`src/rtl/ps2_rx_pkg.sv`:
```
`default_nettype none
// +----------------------------------------------------------------------+
// | Module   : ps2_rx_pkg                                                |
// | Purpose  : Shared types and constants for the PS/2 receive MMIO      |
// |            block: receiver FSM states, default register addresses,   |
// |            STATUS register bit positions and PS/2 frame length.      |
// | Revision : 1.0 - initial release                                     |
// +----------------------------------------------------------------------+
package ps2_rx_pkg;

  // Receiver FSM states
  typedef enum logic [1:0] {
    IDLE   = 2'd0,
    DATA   = 2'd1,
    PARITY = 2'd2,
    STOP   = 2'd3
  } rx_state_t;

  // Default memory-mapped register addresses
  localparam logic [31:0] DEF_ADDR_DATA = 32'd4099;
  localparam logic [31:0] DEF_ADDR_STAT = 32'd4100;

  // STATUS register layout
  localparam int STAT_COUNT_W   = 5;
  localparam int STAT_EMPTY_BIT = 5;
  localparam int STAT_FULL_BIT  = 6;
  localparam int STAT_PERR_BIT  = 8;
  localparam int STAT_OVF_BIT   = 9;
  localparam int STAT_FERR_BIT  = 10;

  // Start + 8 data + parity + stop
  localparam int FRAME_BITS = 11;

endpackage
`default_nettype wire

```
`src/rtl/ps2_rx_fifo.sv`:
```
`default_nettype none
// +----------------------------------------------------------------------+
// | Module   : ps2_rx_fifo                                               |
// | Purpose  : Small synchronous FIFO holding received scan codes.       |
// |            A push while full is accepted only when a pop happens in  |
// |            the same cycle (the pop frees the slot).                  |
// | Ports    : clock, reset_n (async, active low)                        |
// |            push/push_data  - write request and data                  |
// |            pop             - read request (ignored when empty)       |
// |            head            - oldest entry (undefined when empty)     |
// |            full/empty/count- occupancy                               |
// | Revision : 1.0 - initial release                                     |
// +----------------------------------------------------------------------+
module ps2_rx_fifo #(
  parameter int DEPTH = 8,
  parameter int WIDTH = 8
) (
  input  logic                     clock,
  input  logic                     reset_n,
  input  logic                     push,
  input  logic [WIDTH-1:0]         push_data,
  input  logic                     pop,
  output logic [WIDTH-1:0]         head,
  output logic                     full,
  output logic                     empty,
  output logic [$clog2(DEPTH):0]   count
);

  localparam int            AW       = $clog2(DEPTH);
  localparam logic [AW-1:0] PTR_ONE  = AW'(1);
  localparam logic [AW:0]   CNT_ONE  = (AW+1)'(1);
  localparam logic [AW:0]   CNT_FULL = (AW+1)'(DEPTH);

  logic [WIDTH-1:0] mem [DEPTH];
  logic [AW-1:0]    wr_ptr;
  logic [AW-1:0]    rd_ptr;
  logic [AW:0]      cnt;
  logic             do_push;
  logic             do_pop;

  assign empty   = (cnt == '0);
  assign full    = (cnt == CNT_FULL);
  assign do_pop  = pop & ~empty;
  // A pop in the same cycle makes room even when full
  assign do_push = push & (~full | do_pop);
  assign head    = mem[rd_ptr];
  assign count   = cnt;

  always_ff @(posedge clock) begin
    if (do_push) begin
      mem[wr_ptr] <= push_data;
    end
  end

  always_ff @(posedge clock or negedge reset_n) begin
    if (!reset_n) begin
      wr_ptr <= '0;
      rd_ptr <= '0;
      cnt    <= '0;
    end else begin
      if (do_push) wr_ptr <= wr_ptr + PTR_ONE;
      if (do_pop)  rd_ptr <= rd_ptr + PTR_ONE;
      case ({do_push, do_pop})
        2'b10:   cnt <= cnt + CNT_ONE;
        2'b01:   cnt <= cnt - CNT_ONE;
        default: cnt <= cnt;
      endcase
    end
  end

endmodule
`default_nettype wire

```
`src/rtl/ps2_rx_mmio.sv`:
```
`default_nettype none
// +----------------------------------------------------------------------+
// | Module   : ps2_rx_mmio                                               |
// | Purpose  : PS/2 keyboard receiver with scan-code FIFO, exposed to    |
// |            the processor as two memory-mapped registers:             |
// |              ADDR_DATA - {23'b0, valid, code}, load pops the FIFO    |
// |              ADDR_STAT - count/empty/full/parity_err/overflow/       |
// |                          frame_err, any store clears sticky flags    |
// | Ports    : clock, reset_n (async, active low)                        |
// |            ps2_clk, ps2_data - asynchronous pads, idle high          |
// |            mem_addr, rd_strobe, wren - processor data bus            |
// |            hit, rd_data - combinational register decode / read value |
// | Config   : define PS2_RX_TIMEOUT_EN to enable the per-frame idle     |
// |            clock watchdog that aborts stalled frames (frame_err).    |
// | Revision : 1.0 - initial release                                     |
// +----------------------------------------------------------------------+
module ps2_rx_mmio
  import ps2_rx_pkg::*;
#(
  parameter int          FIFO_DEPTH     = 8,
  parameter logic [31:0] ADDR_DATA      = DEF_ADDR_DATA,
  parameter logic [31:0] ADDR_STAT      = DEF_ADDR_STAT,
  parameter int          TIMEOUT_CYCLES = 50000
) (
  input  logic        clock,
  input  logic        reset_n,
  input  logic        ps2_clk,
  input  logic        ps2_data,
  input  logic [31:0] mem_addr,
  input  logic        rd_strobe,
  input  logic        wren,
  output logic        hit,
  output logic [31:0] rd_data
);

  localparam int DATA_BITS = FRAME_BITS - 3;

  // ---------------------------------------------------------------- pads
  logic clk_s1, clk_s2, clk_s2_d;
  logic dat_s1, dat_s2;
  logic fall;

  always_ff @(posedge clock or negedge reset_n) begin
    if (!reset_n) begin
      clk_s1   <= 1'b1;
      clk_s2   <= 1'b1;
      clk_s2_d <= 1'b1;
      dat_s1   <= 1'b1;
      dat_s2   <= 1'b1;
    end else begin
      clk_s1   <= ps2_clk;
      clk_s2   <= clk_s1;
      clk_s2_d <= clk_s2;
      dat_s1   <= ps2_data;
      dat_s2   <= dat_s1;
    end
  end

  assign fall = clk_s2_d & ~clk_s2;

  // ----------------------------------------------------------------- FSM
  rx_state_t  state, state_nxt;
  logic [2:0] bit_cnt;
  logic [7:0] shreg;
  logic       par_bit;
  logic       frame_ok;
  logic       frame_bad;
  logic       timeout;

  always_ff @(posedge clock or negedge reset_n) begin
    if (!reset_n) begin
      state <= IDLE;
    end else begin
      state <= state_nxt;
    end
  end

  always_comb begin
    state_nxt = state;
    frame_ok  = 1'b0;
    frame_bad = 1'b0;
    case (state)
      IDLE:   if (fall && !dat_s2) state_nxt = DATA;
      DATA:   if (fall && bit_cnt == 3'(DATA_BITS - 1)) state_nxt = PARITY;
      PARITY: if (fall) state_nxt = STOP;
      STOP: begin
        if (fall) begin
          state_nxt = IDLE;
          // Odd parity: data bits plus parity bit must contain an odd count of ones
          if (dat_s2 && (^{shreg, par_bit})) frame_ok  = 1'b1;
          else                               frame_bad = 1'b1;
        end
      end
      default: state_nxt = IDLE;
    endcase
    // Watchdog only fires on cycles without an edge, so it never races a frame check
    if (timeout) state_nxt = IDLE;
  end

  always_ff @(posedge clock or negedge reset_n) begin
    if (!reset_n) begin
      bit_cnt <= '0;
      shreg   <= '0;
      par_bit <= 1'b0;
    end else begin
      if (state == IDLE) begin
        bit_cnt <= '0;
      end else if (fall && state == DATA) begin
        shreg   <= {dat_s2, shreg[7:1]};   // LSB arrives first
        bit_cnt <= bit_cnt + 3'd1;
      end else if (fall && state == PARITY) begin
        par_bit <= dat_s2;
      end
    end
  end

  // ------------------------------------------------------------ watchdog
  logic frame_err;
  logic clr_flags;

`ifdef PS2_RX_TIMEOUT_EN
  localparam int              WD_W   = $clog2(TIMEOUT_CYCLES + 1);
  localparam logic [WD_W-1:0] WD_ONE = WD_W'(1);
  localparam logic [WD_W-1:0] WD_END = WD_W'(TIMEOUT_CYCLES - 1);

  logic [WD_W-1:0] wd_cnt;

  always_ff @(posedge clock or negedge reset_n) begin
    if (!reset_n) begin
      wd_cnt <= '0;
    end else if (state == IDLE || fall) begin
      wd_cnt <= '0;
    end else begin
      wd_cnt <= wd_cnt + WD_ONE;
    end
  end

  assign timeout = (state != IDLE) && !fall && (wd_cnt == WD_END);

  always_ff @(posedge clock or negedge reset_n) begin
    if (!reset_n) begin
      frame_err <= 1'b0;
    end else begin
      frame_err <= timeout | (frame_err & ~clr_flags);
    end
  end
`else
  localparam int unused_timeout_cycles = TIMEOUT_CYCLES;
  assign timeout   = 1'b0;
  assign frame_err = 1'b0;
`endif

  // ---------------------------------------------------- push stage, FIFO
  logic       push_req;
  logic [7:0] push_code;
  logic       pop_req;
  logic [7:0] head;
  logic       full;
  logic       empty;
  logic [$clog2(FIFO_DEPTH):0] fifo_count;

  // Accepted frames are pushed in the cycle after the stop-bit edge
  always_ff @(posedge clock or negedge reset_n) begin
    if (!reset_n) begin
      push_req  <= 1'b0;
      push_code <= '0;
    end else begin
      push_req  <= frame_ok;
      if (frame_ok) push_code <= shreg;
    end
  end

  ps2_rx_fifo #(
    .DEPTH (FIFO_DEPTH),
    .WIDTH (8)
  ) u_fifo (
    .clock     (clock),
    .reset_n   (reset_n),
    .push      (push_req),
    .push_data (push_code),
    .pop       (pop_req),
    .head      (head),
    .full      (full),
    .empty     (empty),
    .count     (fifo_count)
  );

  // ------------------------------------------------------- bus interface
  logic hit_data;
  logic hit_stat;
  logic parity_err;
  logic overflow;
  logic [31:0] data_word;
  logic [31:0] stat_word;

  assign hit_data  = (mem_addr == ADDR_DATA);
  assign hit_stat  = (mem_addr == ADDR_STAT);
  assign hit       = hit_data | hit_stat;
  assign pop_req   = rd_strobe & hit_data & ~empty;
  assign clr_flags = wren & hit_stat;

  always_ff @(posedge clock or negedge reset_n) begin
    if (!reset_n) begin
      parity_err <= 1'b0;
      overflow   <= 1'b0;
    end else begin
      // Set has priority over a clear in the same cycle
      parity_err <= frame_bad | (parity_err & ~clr_flags);
      overflow   <= (push_req & full & ~pop_req) | (overflow & ~clr_flags);
    end
  end

  always_comb begin
    data_word = '0;
    if (!empty) data_word = {23'b0, 1'b1, head};
  end

  always_comb begin
    stat_word                     = '0;
    stat_word[STAT_COUNT_W-1:0]   = STAT_COUNT_W'(fifo_count);
    stat_word[STAT_EMPTY_BIT]     = empty;
    stat_word[STAT_FULL_BIT]      = full;
    stat_word[STAT_PERR_BIT]      = parity_err;
    stat_word[STAT_OVF_BIT]       = overflow;
    stat_word[STAT_FERR_BIT]      = frame_err;
  end

  always_comb begin
    rd_data = '0;
    if (hit_data)      rd_data = data_word;
    else if (hit_stat) rd_data = stat_word;
  end

endmodule
`default_nettype wire

```
`config.mk`:
```
export PLATFORM = asap7
export DESIGN_NAME = ps2_rx_mmio
export DESIGN_NICKNAME = d
export VERILOG_FILES = /design/src/rtl/ps2_rx_pkg.sv /design/src/rtl/ps2_rx_fifo.sv /design/src/rtl/ps2_rx_mmio.sv
export SDC_FILE = /design/constraint.sdc
export NUM_CORES = 1
export LEC_CHECK = 0
export BUFFER_PORTS_ARGS = -buffer_cell BUFx2_ASAP7_75t_R
export CORE_ASPECT_RATIO = 0.9
export CORE_MARGIN = 1.2
export CORE_UTILIZATION = 54
export CORNER = TC
export CTS_CLUSTER_SIZE = 30
export DETAILED_ROUTE_END_ITERATION = 16
export PLACE_DENSITY = 0.85
export SYNTH_ARGS = -nofsm -noshare
export SYNTH_HDL_FRONTEND = slang
export SYNTH_SLANG_ARGS = --single-unit
```
`constraint.sdc`:
```
# times in ps, capacitances in fF
create_clock -name clock -period 360 [get_ports clock]
set_clock_uncertainty 15 [all_clocks]
set_input_delay 18 -clock clock [delete_from_list [all_inputs] [get_ports clock]]
set_output_delay 18 -clock clock [all_outputs]
set_load 0.5 [all_outputs]
```
; After elaboration in Yosys (flattened, before gate mapping)
; Memory sizes are Yosys's and may differ from the RTL's.
; Cells that the tools add are included.
[op_classes]
addsub = 5
n_eq_ne = 13
n_mux = 19
bitwise = 21
n_reduce_logical = 14
[op_table]
columns = op, count
row1 = $eq A32 B13 Y1 const B, 2
row2 = $mux W32, 1
row3 = $and A1 B1 Y1, 10
row4 = $mux W10, 1
row5 = $add A3 B1 Y3 const B, 3
row6 = $mux W9, 1
row7 = $reduce_xor A9 Y1, 1
row8 = $mux W1, 8
row9 = $mux W2, 4
row10 = $ne A2 B2 Y1 const B, 4
row11 = $pmux W2 S4, 1
row12 = $pmux W4 S2, 1
row13 = $not A1 Y1, 7
row14 = $eq A2 B2 Y1 const B, 3
row15 = $mux W3, 2
row16 = $logic_and A1 B1 Y1, 5
row17 = $add A4 B1 Y4 const B, 1
row18 = $eq A2 B1 Y1 const B, 2
row19 = $eq A4 B4 Y1 const B, 1
row20 = $logic_not A4 Y1, 1
row21 = $or A1 B1 Y1, 4
row22 = $reduce_and A4 Y1, 1
row23 = $reduce_bool A2 Y1, 2
row24 = $sub A4 B1 Y4 const B, 1
row25 = other kinds (5), 5
[totals]
regBits = 40
ramBits = 64
out_inout_bits = 33
wordCells = 89
mem_count = 1
[mem_list]
columns = name, words, width, read_ports, rd_clocked_by_memory_dff, wr, line
row1 = u_fifo.mem, 8, 8, 1, 0, 1, ps2_rx_fifo.sv:34  ; logic [WIDTH-1:0] mem [DEPTH];

; Depth between registers and ports, before layout
; Gate-level depths: netlist of run 1.
[depth]
word_depth = 8
ltp_mapped = 10

; Hierarchy
; A second synthesis of run 1 with hierarchy kept.
[hier_totals]
cells_unflattened = 629
hier_area_um2 = 81.298
[modules_own_cells]
columns = mod, n_inst, cells_each, area_per_inst_um2, seq_area_each_um2
row1 = ps2_rx_fifo, 1, 451, 56.352, 22.453
row2 = ps2_rx_mmio, 1, 178, 24.946, 11.372

; Worst setup path before layout of run 1
; Ideal clock, no wire load.
[synth_timing]
path_type = reg-to-reg
start = register u_fifo.cnt[0], in the netlist u_fifo.count[0]
end = register u_fifo.cnt[2], in the netlist u_fifo.count[2]
arrival_ps = 330.5
required_time_ps = 326.1
setup_slack_ps = -4.4
path_stages_with_launch = 10
n_path_buf = 0
synth_period_minus_slack_ps = 364.4
path_cell_list = DFFASRHQNx1 NAND3x1 NOR2x1 OR3x1 NOR3x1 FAx1 NOR2x1 OA211x2 AO21x1 XNOR2x2
[synth_via]
elab_chain_cells = 8
elab_cells_between_ends = 14
cone_classes = add/sub: 2 / eq/ne: 3 / mux: 1 / bitwise: 6 / reduce/logical: 2
[synth_lines]
columns = item, line
row1 = from (decl), ps2_rx_fifo.sv:37  ; logic [AW:0] cnt;
row2 = from (signal assigned), ps2_rx_fifo.sv:64  ; 2'b10: cnt <= cnt + CNT_ONE;
row3 = from (signal assigned), ps2_rx_fifo.sv:65  ; 2'b01: cnt <= cnt - CNT_ONE;
row4 = from (signal assigned), ps2_rx_fifo.sv:66  ; default: cnt <= cnt;
row5 = $logic_not A4 Y1, ps2_rx_fifo.sv:41  ; assign empty = (cnt == '0);
row6 = $not A1 Y1, "ps2_rx_fifo.sv:43, ps2_rx_mmio.sv:199"
row7 = $and A1 B1 Y1, ps2_rx_mmio.sv:199  ; assign pop_req = rd_strobe & hit_data & ~empty;
row8 = $and A1 B1 Y1, ps2_rx_fifo.sv:43  ; assign do_pop = pop & ~empty;
row9 = $or A1 B1 Y1, ps2_rx_fifo.sv:45  ; assign do_push = push & (~full | do_pop);
row10 = $and A1 B1 Y1, ps2_rx_fifo.sv:45
row11 = $eq A2 B1 Y1 or $eq A2 B2 Y1 (tied branches), ps2_rx_fifo.sv:63  ; case ({do_push, do_pop})
row12 = $pmux W4 S2 or $reduce_bool A2 Y1 (tied branches), -
; Several ways; a longest one is shown, not always the timed one.
; A chain may end at the register's enable or synchronous reset.

; Final worst setup path of run 1
[layout_timing]
start = register u_fifo.rd_ptr[0]
end = output port rd_data[6]
[layout_via]
elab_chain_cells = 3
[layout_lines]
columns = item, line
row1 = from (decl), ps2_rx_fifo.sv:36  ; logic [AW-1:0] rd_ptr;
row2 = from (signal assigned), ps2_rx_fifo.sv:62  ; if (do_pop) rd_ptr <= rd_ptr + PTR_ONE;
row3 = $mem_v2 Z8 W8, -
row4 = $mux W9, ps2_rx_mmio.sv:215  ; if (!empty) data_word = {23'b0, 1'b1, head};
row5 = $mux W32, ps2_rx_mmio.sv:230  ; if (hit_data) rd_data = data_word;
row6 = to (decl), ps2_rx_mmio.sv:33  ; output logic [31:0] rd_data
; No other way between the ends.

==> summary.md, run 1 <==
| Metric | Value |
|---|---|
| Worst hold start | `wren` |
| Top post-synthesis cells by area | `DFFHQNx1, DFFASRHQNx1, OA211x2` |
| Register-to-Register Path Depth | `9` |
| M3 wire length | `856 um` |
| Worst hold path type | `in2reg` |
| RSZ-0062 raised after global routing | `yes` |
| Initial DRC Count | `181` |
| Crit path depth | `6` |
| Final worst path period share | `98.9%` |
| Slowest stage cell on the critical path | `DFFASRHQNx1` |
| RR Endpoint | `u_fifo.count[2]$_DFFE_PN0P_` |
| Die Height | `14.1 um` |
| Pwr dens | `8780 nW/um2` |
| Area Growth Syn to Fin | `11.8%` |
| CP most frequent cell | `BUFx6f` |
| CP Class | `reg2out` |
| Setup crit start kind | `flop` |
| Share of layout cells above drive strength 1 | `30.6%` |
| Mapped Area | `82.0 um2` |
| Reg clk slew, reported paths | `29 ps` |
| Final Hold Vio Count | `0` |
| Avg WL per Cell | `2.26 um` |
| RR Startpoint | `u_fifo.count[3]$_DFFE_PN0P_` |
| Worst Hold Endpoint | `parity_err$_DFF_PN0_` |
| CP required | `327 ps` |
| DRT antenna net count | `0` |
| Largest family of logic cells by synthesized area | `compound AO/OA/AOI/OAI gates` |
| M2 wire length | `624 um` |
| Maxcap violations | `0` |
| Number of antenna diodes | `0` |
| Core Util, Final | `62.7%` |
| Compound-Gate Fraction of Synth Area | `26.8%` |
| H-tree level count | `3` |
| R2R Setup Slk | `18 ps` |
| Cell area after layout | `91.7 um2` |
| DPL Wire Length | `1250 um` |
| First-pass GRT wire length | `2670 um` |
| Longest Clk Path Bufs | `2` |
| Final WL | `1770 um` |
| Setup Viol. Count Final | `0` |
| Max incr delay on CP | `66 ps` |
| Cells after synthesis | `594` |
| Slew of the pin with the lowest slew margin | `127 ps` |
| Top cell type's share of synthesized area | `22.7%` |
| Cell family with most CP delay | `buffers and inverters` |
| Die width | `15.4 um` |
| Clock latency on the worst-skew pair | `67 ps` |
| Largest net degree at the start of global routing | `68` |
| Post-synthesis sequential area ratio | `41.2%` |
| Vias in the first global route | `5300` |
| CTS Root Cell | `BUFx4` |
| Full die area | `217 um2` |
| Nets@finish | `733` |
| Data arrival time of the critical path | `323 ps` |
| Simple-gate share of the synthesized area | `19.1%` |
| WL M4 | `244 um` |
| Overflow after GRT | `0` |
| Port bufs | `48` |
| Detail-routed via count per cell | `7.80` |
| CP max FO | `33` |
| Adder-Cell Fraction of Synth Area | `0.249%` |
| CTS Sinks | `104` |
| FF+latch count, synth | `104` |
| FP Rows | `42` |
| Most common cell after layout, fill and taps aside | `BUFx2` |
| Area leader, netlist | `DFFHQNx1` |
| Avg Cell Area, Syn | `0.138 um2` |
| Post-synth cell types | `30` |
| Vias | `6105` |
| Placer Congestion | `0.617` |
| Leading cell types in the layout, fill and taps excluded | `BUFx2, OA211x2, DFFHQNx1` |
| Crit path capture type | `output port` |
| I/O pin count | `71` |
| Starting Density | `56.1%` |
| TritonCTS clock tree | `done` |
| DP Area | `87.6 um2` |
| Hold slack | `11.6 ps` |
| Peak supply drop | `4780 uV` |
| Yosys Warn Count | `1` |
| Leakage | `83.4 nW` |
| Status | `complete, no violations` |
| Fin crit period | `356 ps` |
| Final max-slew violation count | `0` |
| Drt first pass iters | `4` |
| Core area | `146 um2` |
| All-Layer GR Usage | `9.43%` |
| Num CTS Buffers | `9` |
| Worst Hold Depth | `6` |
| Fmax | `2.81 GHz` |
| Worst slack at placement | `3.59 ps` |
| Remaining DRCs | `0` |
| Max_slew headroom | `60.4%` |
| Xor/xnor share of the synthesized area | `3.32%` |
| Setup ws final | `4.01 ps` |
| Buf+Inv Stages, Crit Path | `3` |
| Crit path cell chain | `BUFx6f > BUFx6f > OA211x2 > OR3x1 > AO32x1 > BUFx2` |
==> worst register-to-register path, delay by kind of cell, from the launching register on <==
family	cells	stage delay, ps
DFF	1	70
buffers and inverters	1	24
adders and majority gates	1	37
xor gates and xnor gates	1	29
and+or+nand+nor	4	95
AOI/OAI and AO/OA	2	61
==> synthesized netlist by cell type <==
| cell | instances |
|---|---|
| OAI21x1 | 10 |
| TIELOx1 | 1 |
| NOR3x1 | 2 |
| XOR2x2 | 1 |
| OR4x1 | 10 |
| AND4x1 | 9 |
| NOR2x1 | 11 |
| AOI21x1 | 51 |
| AO32x1 | 6 |
| FAx1 | 1 |
| AND3x1 | 47 |
| AOI22x1 | 32 |
| OA211x2 | 68 |
| OR2x2 | 5 |
| NAND3x1 | 3 |
| DFFHQNx1 | 64 |
| OR5x1 | 6 |
| OA21x2 | 6 |
| INVx1 | 54 |
| BUFx6f | 6 |
| AND2x2 | 3 |
| BUFx2 | 60 |
| AO21x1 | 9 |
| TIEHIx1 | 1 |
| XNOR2x2 | 16 |
| OR3x1 | 28 |
| NOR3x2 | 1 |
| OAI22x1 | 1 |
| DFFASRHQNx1 | 40 |
| NAND2x1 | 42 |
==> how the worst max path moves through the flow <==
| stage | from | end |
|---|---|---|
| 6_report | u_fifo.rd_ptr[0]$_DFFE_PN0P_ | rd_data[6] |
| 4_1_cts | u_fifo.rd_ptr[0]$_DFFE_PN0P_ | rd_data[6] |
| 2_1_floorplan | u_fifo.count[2]$_DFFE_PN0P_ | u_fifo.count[2]$_DFFE_PN0P_ |
| 3_3_place_gp | mem_addr[13] | u_fifo.count[2]$_DFFE_PN0P_ |
| 5_1_grt | u_fifo.rd_ptr[0]$_DFFE_PN0P_ | rd_data[2] |
| 3_5_place_dp | mem_addr[13] | u_fifo.count[2]$_DFFE_PN0P_ |
==> layout make-up <==
| cell class | count | area [um2] |
|---|---|---|
| multi-input combinational | 368 | 40.5 |
| clock buffer | 15 | 1.69 |
| tie | 62 | 2.71 |
| sequential | 104 | 33.8 |
| tap | 84 | 2.45 |
| timing repair buffer | 95 | 8.03 |
| inverter | 54 | 2.38 |
| fill | 701 | 54.6 |
| clock inverter | 1 | 0.102 |
==> state kept, by name, indices dropped and copies added (netlist names), 2 cells and up <==
signal,cells
bit_cnt,3
push_code,8
shreg,8
state,2
u_fifo.count,4
u_fifo.mem,64
u_fifo.rd_ptr,3
u_fifo.wr_ptr,3
==> timing repair <==
item,in CTS,in global routing
endpoints found under the hold margin,28,0
setup endpoints to repair,6,13
resized for setup,2,11
setup buffers,0,3
pin swaps,0,2
hold buffers,19,0
gates cloned,0,3
==> metal layers <==
metal,GRT usage (%),up-vias,part of all wire (%)
M7,0,-,0
M6,0,0,0.17
M5,2.60,2,2.4
M4,1.98,40,14
M3,19.0,533,48
M2,22.3,3299,35
M1,-,2231,-
==> metrics by stage <==
stage               TNS (ps)  power (mW)  std cells
CTS                        0       0.803        777
floorplan                  0       0.592        654
finish                     0       0.805        783
global route           -8.13       0.828        783
detailed placement         0       0.618        742
global placement           0       0.613        742
==> where the power goes <==
| part | internal (mW) | leakage (nW) | total (mW) | switching (mW) |
|---|---|---|---|---|
| clock | 0.0852 | 2.19 | 0.195 | 0.109 |
| combinational | 0.0963 | 60.7 | 0.203 | 0.107 |
| sequential | 0.359 | 20.5 | 0.408 | 0.0484 |
| total | 0.541 | 83.4 | 0.805 | 0.265 |
==> cells by family after synthesis <==
kind of cell | after synthesis
AOI/OAI and AO/OA | 183
xor gates and xnor gates | 17
adders and majority gates | 1
DFF | 104
and+or+nand+nor | 167
buffers and inverters | 120
other | 2
(Power assumes the default switching activity.)
==> inputs of run 2 (changes only) <==
SETUP_SLACK_MARGIN = 40.0   (was not set)
==> summary.md, run 2 (synthesis gave the netlist of run 1 again) <==
| Metric | Value |
|---|---|
| Num CTS Buffers | `9 (unchanged)` |
| Starting Density | `56.1% (unchanged)` |
| Number of flip-flops in the largest register | `64 (unchanged)` |
| CP max FO | `25 (-24%)` |
| Longest Clk Path Bufs | `2 (unchanged)` |
| Final worst path period share | `97.7% (-1.2 points)` |
| Fmax | `2.84 GHz (+1.2%)` |
| Port bufs | `48 (unchanged)` |
| First-pass GRT wire length | `2790 um (+4.7%)` |
| Avg WL per Cell | `2.27 um (+0.29%)` |
| Pwr dens | `8930 nW/um2 (+1.7%)` |
| Status | `complete, no violations` |
| Leading cell types in the layout, fill and taps excluded | `OA211x2, BUFx2, DFFHQNx1` |
| FILL cells | `682 (-2.7%)` |
| Peak supply drop | `5670 uV (+18%)` |
| CP most frequent cell | `BUFx6f` |
| Area Growth Syn to Fin | `14.0%` |
| CP required | `327 ps (about the same)` |
| Reg with most FFs | `u_fifo.mem` |
| Cell family with most CP delay | `buffers and inverters` |
| Drt first pass iters | `4 (unchanged)` |
| Number of antenna diodes | `0 (unchanged)` |
| Buf+Inv Stages, Crit Path | `3 (unchanged)` |
| Vias | `6061 (-0.72%)` |
| TNS Setup | `0 ps (unchanged)` |
| Slew of the pin with the lowest slew margin | `179 ps (+52.1 ps)` |
| Largest regs | `u_fifo.mem (64), push_code (8), shreg (8)` |
| Fin crit period | `352 ps (-4.15 ps)` |
| DPL Wire Length | `1250 um (-0.15%)` |
| Register-to-Register Path Depth | `9 (unchanged)` |
| Initial DRC Count | `226 (+25%)` |
| Worst Hold Depth | `6 (unchanged)` |
| CTS Sinks | `104 (unchanged)` |
| Worst slack at placement | `4.66 ps (+1.07 ps)` |
| Worst hold path type | `in2reg` |
| FP Rows | `42 (unchanged)` |
| Setup ws final | `8.15 ps (+4.15 ps)` |
| Die width | `15.4 um (unchanged)` |
| Slowest stage cell on the critical path | `DFFASRHQNx1` |
| I/O pin count | `71 (unchanged)` |
| Final WL | `1800 um (+1.7%)` |
| Die Height | `14.1 um (unchanged)` |
| Largest net degree at the start of global routing | `38 (-44%)` |
| CTS Root Cell | `BUFx4` |
| Setup crit start kind | `flop` |
| Full die area | `217 um2 (unchanged)` |
| Setup Viol. Count Final | `0 (unchanged)` |
| Detail-routed via count per cell | `7.63 (-2.1%)` |
| Crit path cell chain | `BUFx6f > BUFx6f > OA211x2 > OR3x1 > AO32x1 > BUFx2` |
| Final Hold Vio Count | `0 (unchanged)` |
| Max incr delay on CP | `65 ps (about the same)` |
| H-tree level count | `3 (unchanged)` |
| CP Class | `reg2out` |
| M2 Track Usage GR | `22.3% (+0.025 points)` |
| Crit path capture type | `output port` |
| Maxcap violations | `0 (unchanged)` |
| Max_slew headroom | `44.2% (-16 points)` |
| Final max-slew violation count | `0 (unchanged)` |
| Cell area after layout | `93.5 um2 (+1.9%)` |
| Share of layout cells above drive strength 1 | `32.4% (+1.8 points)` |
| Reg clk slew, reported paths | `31 ps (+2 ps)` |
| Gr busiest metal | `M2` |
| Nets@finish | `744 (+1.5%)` |
| All-Layer GR Usage | `10.0% (+0.58 points)` |
| TritonCTS clock tree | `done` |
| M4 Track Usage GR | `2.56% (+0.59 points)` |
| Clock latency on the worst-skew pair | `68 ps (about the same)` |
| Leakage | `86.8 nW (+4.0%)` |
| Data arrival time of the critical path | `319 ps (-4 ps)` |
| DRT antenna net count | `0 (unchanged)` |
| GRT M3 Usage | `20.6% (+1.6 points)` |
| Remaining DRCs | `0 (unchanged)` |
| Crit path depth | `6 (unchanged)` |
| Placer Congestion | `0.607 (-1.6%)` |
| RSZ-0062 raised after global routing | `yes` |
| Core area | `146 um2 (unchanged)` |
| Vias in the first global route | `5572 (+5.1%)` |
| Overflow after GRT | `0 (unchanged)` |
| DP Area | `87.7 um2 (about the same)` |
## run 2: final timing paths
check / from / end / slack, ps
worst max-delay path: u_fifo.rd_ptr[0]$_DFFE_PN0P_ / rd_data[3] / 8
worst min-delay path: wren / parity_err$_DFF_PN0_ / 9
worst max register to register: u_fifo.count[1]$_DFFE_PN0P_ / u_fifo.count[2]$_DFFE_PN0P_ / 29
worst min register to register: dat_s1$_DFF_PN1_ / dat_s2$_DFF_PN1_ / 31
max in group asynchronous: reset_n / bit_cnt[2]$_DFFE_PN0P_ / 242
min in group asynchronous: reset_n / clk_s2_d$_DFF_PN1_ / 19
## run 2: layout make-up
| cell class | count | area [um2] | share of cell area, % |
|---|---|---|---|
| multi-input cells | 369 | 41.0 | 43.9 |
| flip-flops and latches | 104 | 33.8 | 36.2 |
| repair buffers | 105 | 9.01 | 9.64 |
| tie cells | 62 | 2.71 | 2.90 |
| well taps | 84 | 2.45 | 2.62 |
| inverters | 54 | 2.38 | 2.54 |
| clock buffers | 14 | 1.90 | 2.03 |
| clock inverters | 2 | 0.190 | 0.203 |
## run 2: repair_timing
item                       CTS  global route
cloned                       3             1
hold endpoints to repair    39             0
resized for setup           19             2
setup buffers                6             6
setup endpoints to repair   38            46
hold buffers                20             0
pin swaps                   10             6
## run 2: power by group
| part | total, mW | leakage, nW | internal, mW | switching, mW |
|---|---|---|---|---|
| registers | 0.406 | 20.5 | 0.359 | 0.0473 |
| clock network | 0.217 | 2.72 | 0.102 | 0.115 |
| logic | 0.211 | 63.5 | 0.0972 | 0.114 |
| total | 0.835 | 86.8 | 0.559 | 0.276 |
## run 2: per-stage QoR
step | hold WS (ps) | utilization, % | cells | power, mW
CTS | 6.69 | 63.4 | 787 | 0.833
detailed placement | 8.49 | 59.9 | 742 | 0.618
global placement | 8.38 | 59.9 | 742 | 0.613
global route | 7.12 | 63.9 | 794 | 0.857
floorplan | -23.7 | - | 654 | 0.592
finish | 8.65 | 63.9 | 794 | 0.835
## run 2: layer usage
metal  vias to the layer above  wire length, um  part of all wire (%)
M3                         493              910                    51
M7                           -                0                     0
M1                        2252                -                     -
M2                        3272              595                    33
M4                          40              245                    14
M6                           0                3                  0.17
M5                           4               45                   2.5
## run 2: worst min-delay path, stage by stage
cell	delay (ps)
BUFx2	13
BUFx2	16
BUFx2	16
BUFx2	18
AOI21x1	10
AO21x1	18
==> inputs of run 3 (changes only) <==
CORE_ASPECT_RATIO = 0.7   (was 0.9)
==> summary.md, run 3 (synthesis gave the netlist of run 1 again) <==
| Metric | Value |
|---|---|
| RR Endpoint | `u_fifo.count[2]$_DFFE_PN0P_` |
| Status | `complete, no violations` |
| Avg WL per Cell | `2.43 um (+7.1%)` |
| Peak supply drop | `4340 uV (-23%)` |
| Max_slew headroom | `46.2% (+2.0 points)` |
| All-Layer GR Usage | `10.4% (+0.35 points)` |
| Final Hold Vio Count | `0 (unchanged)` |
| Reg with most FFs | `u_fifo.mem` |
| Share of layout cells above drive strength 1 | `33.3% (+0.94 points)` |
| Final WL | `1910 um (+6.3%)` |
| DPL Wire Length | `1300 um (+4.4%)` |
| Nets@finish | `748 (+0.54%)` |
| Final worst path period share | `98.7% (+0.97 points)` |
| Initial DRC Count | `190 (-16%)` |
| Port bufs | `48 (unchanged)` |
| Vias | `6244 (+3.0%)` |
| Core area | `147 um2 (+0.26%)` |
| CP required | `327 ps (about the same)` |
| Worst slack at placement | `-3.27 ps (-7.93 ps)` |
| Most common cell after layout, fill and taps aside | `OA211x2` |
| First-pass GRT wire length | `2930 um (+4.9%)` |
| Crit path capture type | `output port` |
| Die Height | `12.7 um (-9.8%)` |
| Post-Layout Cell Count | `788 (-0.76%)` |
| Final max-slew violation count | `0 (unchanged)` |
| Clock latency on the worst-skew pair | `70 ps (+2 ps)` |
| Worst hold start | `wren` |
| Setup Viol. Count Final | `0 (unchanged)` |
| RR Startpoint | `u_fifo.count[1]$_DFFE_PN0P_` |
| Number of antenna diodes | `0 (unchanged)` |
| Fmax | `2.81 GHz (-0.99%)` |
| Largest net degree at the start of global routing | `36 (-5.3%)` |
| CTS Root Cell | `BUFx4` |
| Setup crit start kind | `flop` |
| DRT antenna net count | `0 (unchanged)` |
| Worst hold path type | `in2reg` |
| Placer Congestion | `0.581 (-4.3%)` |
| H-tree level count | `3 (unchanged)` |
| FP Rows | `37 (-12%)` |
| Data arrival time of the critical path | `322 ps (+4 ps)` |
| Hold slack | `8.75 ps (+0.0991 ps)` |
| DP Area | `87.2 um2 (-0.53%)` |
| Longest Clk Path Bufs | `2 (unchanged)` |
| Fin crit period | `355 ps (+3.50 ps)` |
| Pwr dens | `8800 nW/um2 (-1.4%)` |
| Remaining DRCs | `0 (unchanged)` |
| Leading cell types in the layout, fill and taps excluded | `OA211x2, DFFHQNx1, BUFx2` |
| Area Growth Syn to Fin | `15.3%` |
| Drt first pass iters | `4 (unchanged)` |
| Maxcap violations | `0 (unchanged)` |
| Starting Density | `55.9% (-0.14 points)` |
| CTS Sinks | `104 (unchanged)` |
| RSZ-0062 raised after global routing | `yes` |
| Worst Hold Depth | `6 (unchanged)` |
| Detail-routed via count per cell | `7.92 (+3.8%)` |
| TNS Setup | `0 ps (unchanged)` |
| Placed cells | `730 (-1.6%)` |
| Reg clk slew, reported paths | `31 ps (about the same)` |
| Die width | `17.1 um (+11%)` |
| Cell area after layout | `94.6 um2 (+1.2%)` |
| Setup ws final | `4.65 ps (-3.50 ps)` |
| Core Util, Final | `64.5% (+0.59 points)` |
| Worst Hold Endpoint | `parity_err$_DFF_PN0_` |
| Vias in the first global route | `5489 (-1.5%)` |
| I/O pin count | `71 (unchanged)` |
| CP Class | `reg2out` |
| CP max FO | `8 (-68%)` |
| Number of flip-flops in the largest register | `64 (unchanged)` |
| Design Power | `833 uW (-0.24%)` |
| Largest regs | `u_fifo.mem (64), push_code (8), shreg (8)` |
| Overflow after GRT | `0 (unchanged)` |
| Full die area | `218 um2 (+0.40%)` |
| Register-to-Register Path Depth | `9 (unchanged)` |
| Num CTS Buffers | `9 (unchanged)` |
| TritonCTS clock tree | `done` |
| Leakage | `89.4 nW (+3.0%)` |
| FILL cells | `671 (-1.6%)` |
| R2R Setup Slk | `24 ps (-5 ps)` |
| Slew of the pin with the lowest slew margin | `172 ps (-6.39 ps)` |
run 3: cell count changes in the layout (fill, tap and decap cells not counted), moves of 2 or more:
cell	previous run	this run
BUFx12f	2	4
BUFx2	68	62
BUFx3	27	35
BUFx6f	8	6
NAND2x1	42	40
NAND2x2	0	2
run 3: where the power goes:
group | leakage [nW] | switching (mW) | total, mW | internal (mW)
Combinational | 66.4 | 0.117 | 0.219 | 0.102
Clock | 2.49 | 0.126 | 0.208 | 0.0829
Sequential | 20.5 | 0.0469 | 0.406 | 0.359
run 3: worst max-delay path by stage:
| stage | start | end | slack [ps] | cells after the start |
|---|---|---|---|---|
| global route | u_fifo.rd_ptr[0]$_DFFE_PN0P_ | rd_data[5] | -1 | 7 |
| CTS | u_fifo.rd_ptr[0]$_DFFE_PN0P_ | rd_data[5] | 11 | 7 |
| global placement | mem_addr[13] | u_fifo.count[2]$_DFFE_PN0P_ | 4 | 10 |
| floorplan | u_fifo.count[2]$_DFFE_PN0P_ | u_fifo.count[2]$_DFFE_PN0P_ | 17 | 9 |
| detailed placement | mem_addr[13] | u_fifo.count[2]$_DFFE_PN0P_ | -3 | 10 |
| finish | u_fifo.rd_ptr[0]$_DFFE_PN0P_ | rd_data[2] | 5 | 7 |
run 3: timing repair:
item | in CTS | in global routing
pin swaps | 11 | 29
gates cloned | 5 | 2
hold buffers | 20 | 0
resized for setup | 30 | 12
hold endpoints to repair | 40 | 0
setup buffers | 7 | 8
endpoints found under the setup margin | 59 | 64
run 3: per-layer routing:
layer	part of all wire [%]	vias up	wire, um	GRT usage [%]
M7	0	-	0	0
M6	0.10	0	2	0
M5	1.9	2	36	2.02
M2	34	3296	656	26.3
M3	45	648	856	18.8
M1	-	2260	-	-
M4	19	38	362	3.84
run 3: final cells by class:
class	instances	area [um2]	area share (%)
clock buffer	12	1.44	1.53
clock inverter	4	0.889	0.940
inverter	54	2.39	2.53
multi-input combinational	369	41.2	43.6
sequential	104	33.8	35.8
tap	74	2.16	2.28
tie	62	2.71	2.87
timing repair buffer	109	9.94	10.5
run 3: worst max-delay path, stage by stage (launching register included):
cell         delay [ps]
DFFASRHQNx1          64
BUFx6f               28
BUFx12f              25
NAND2x2               8
OA211x2              36
OR3x1                32
AO32x1               35
BUFx3                19
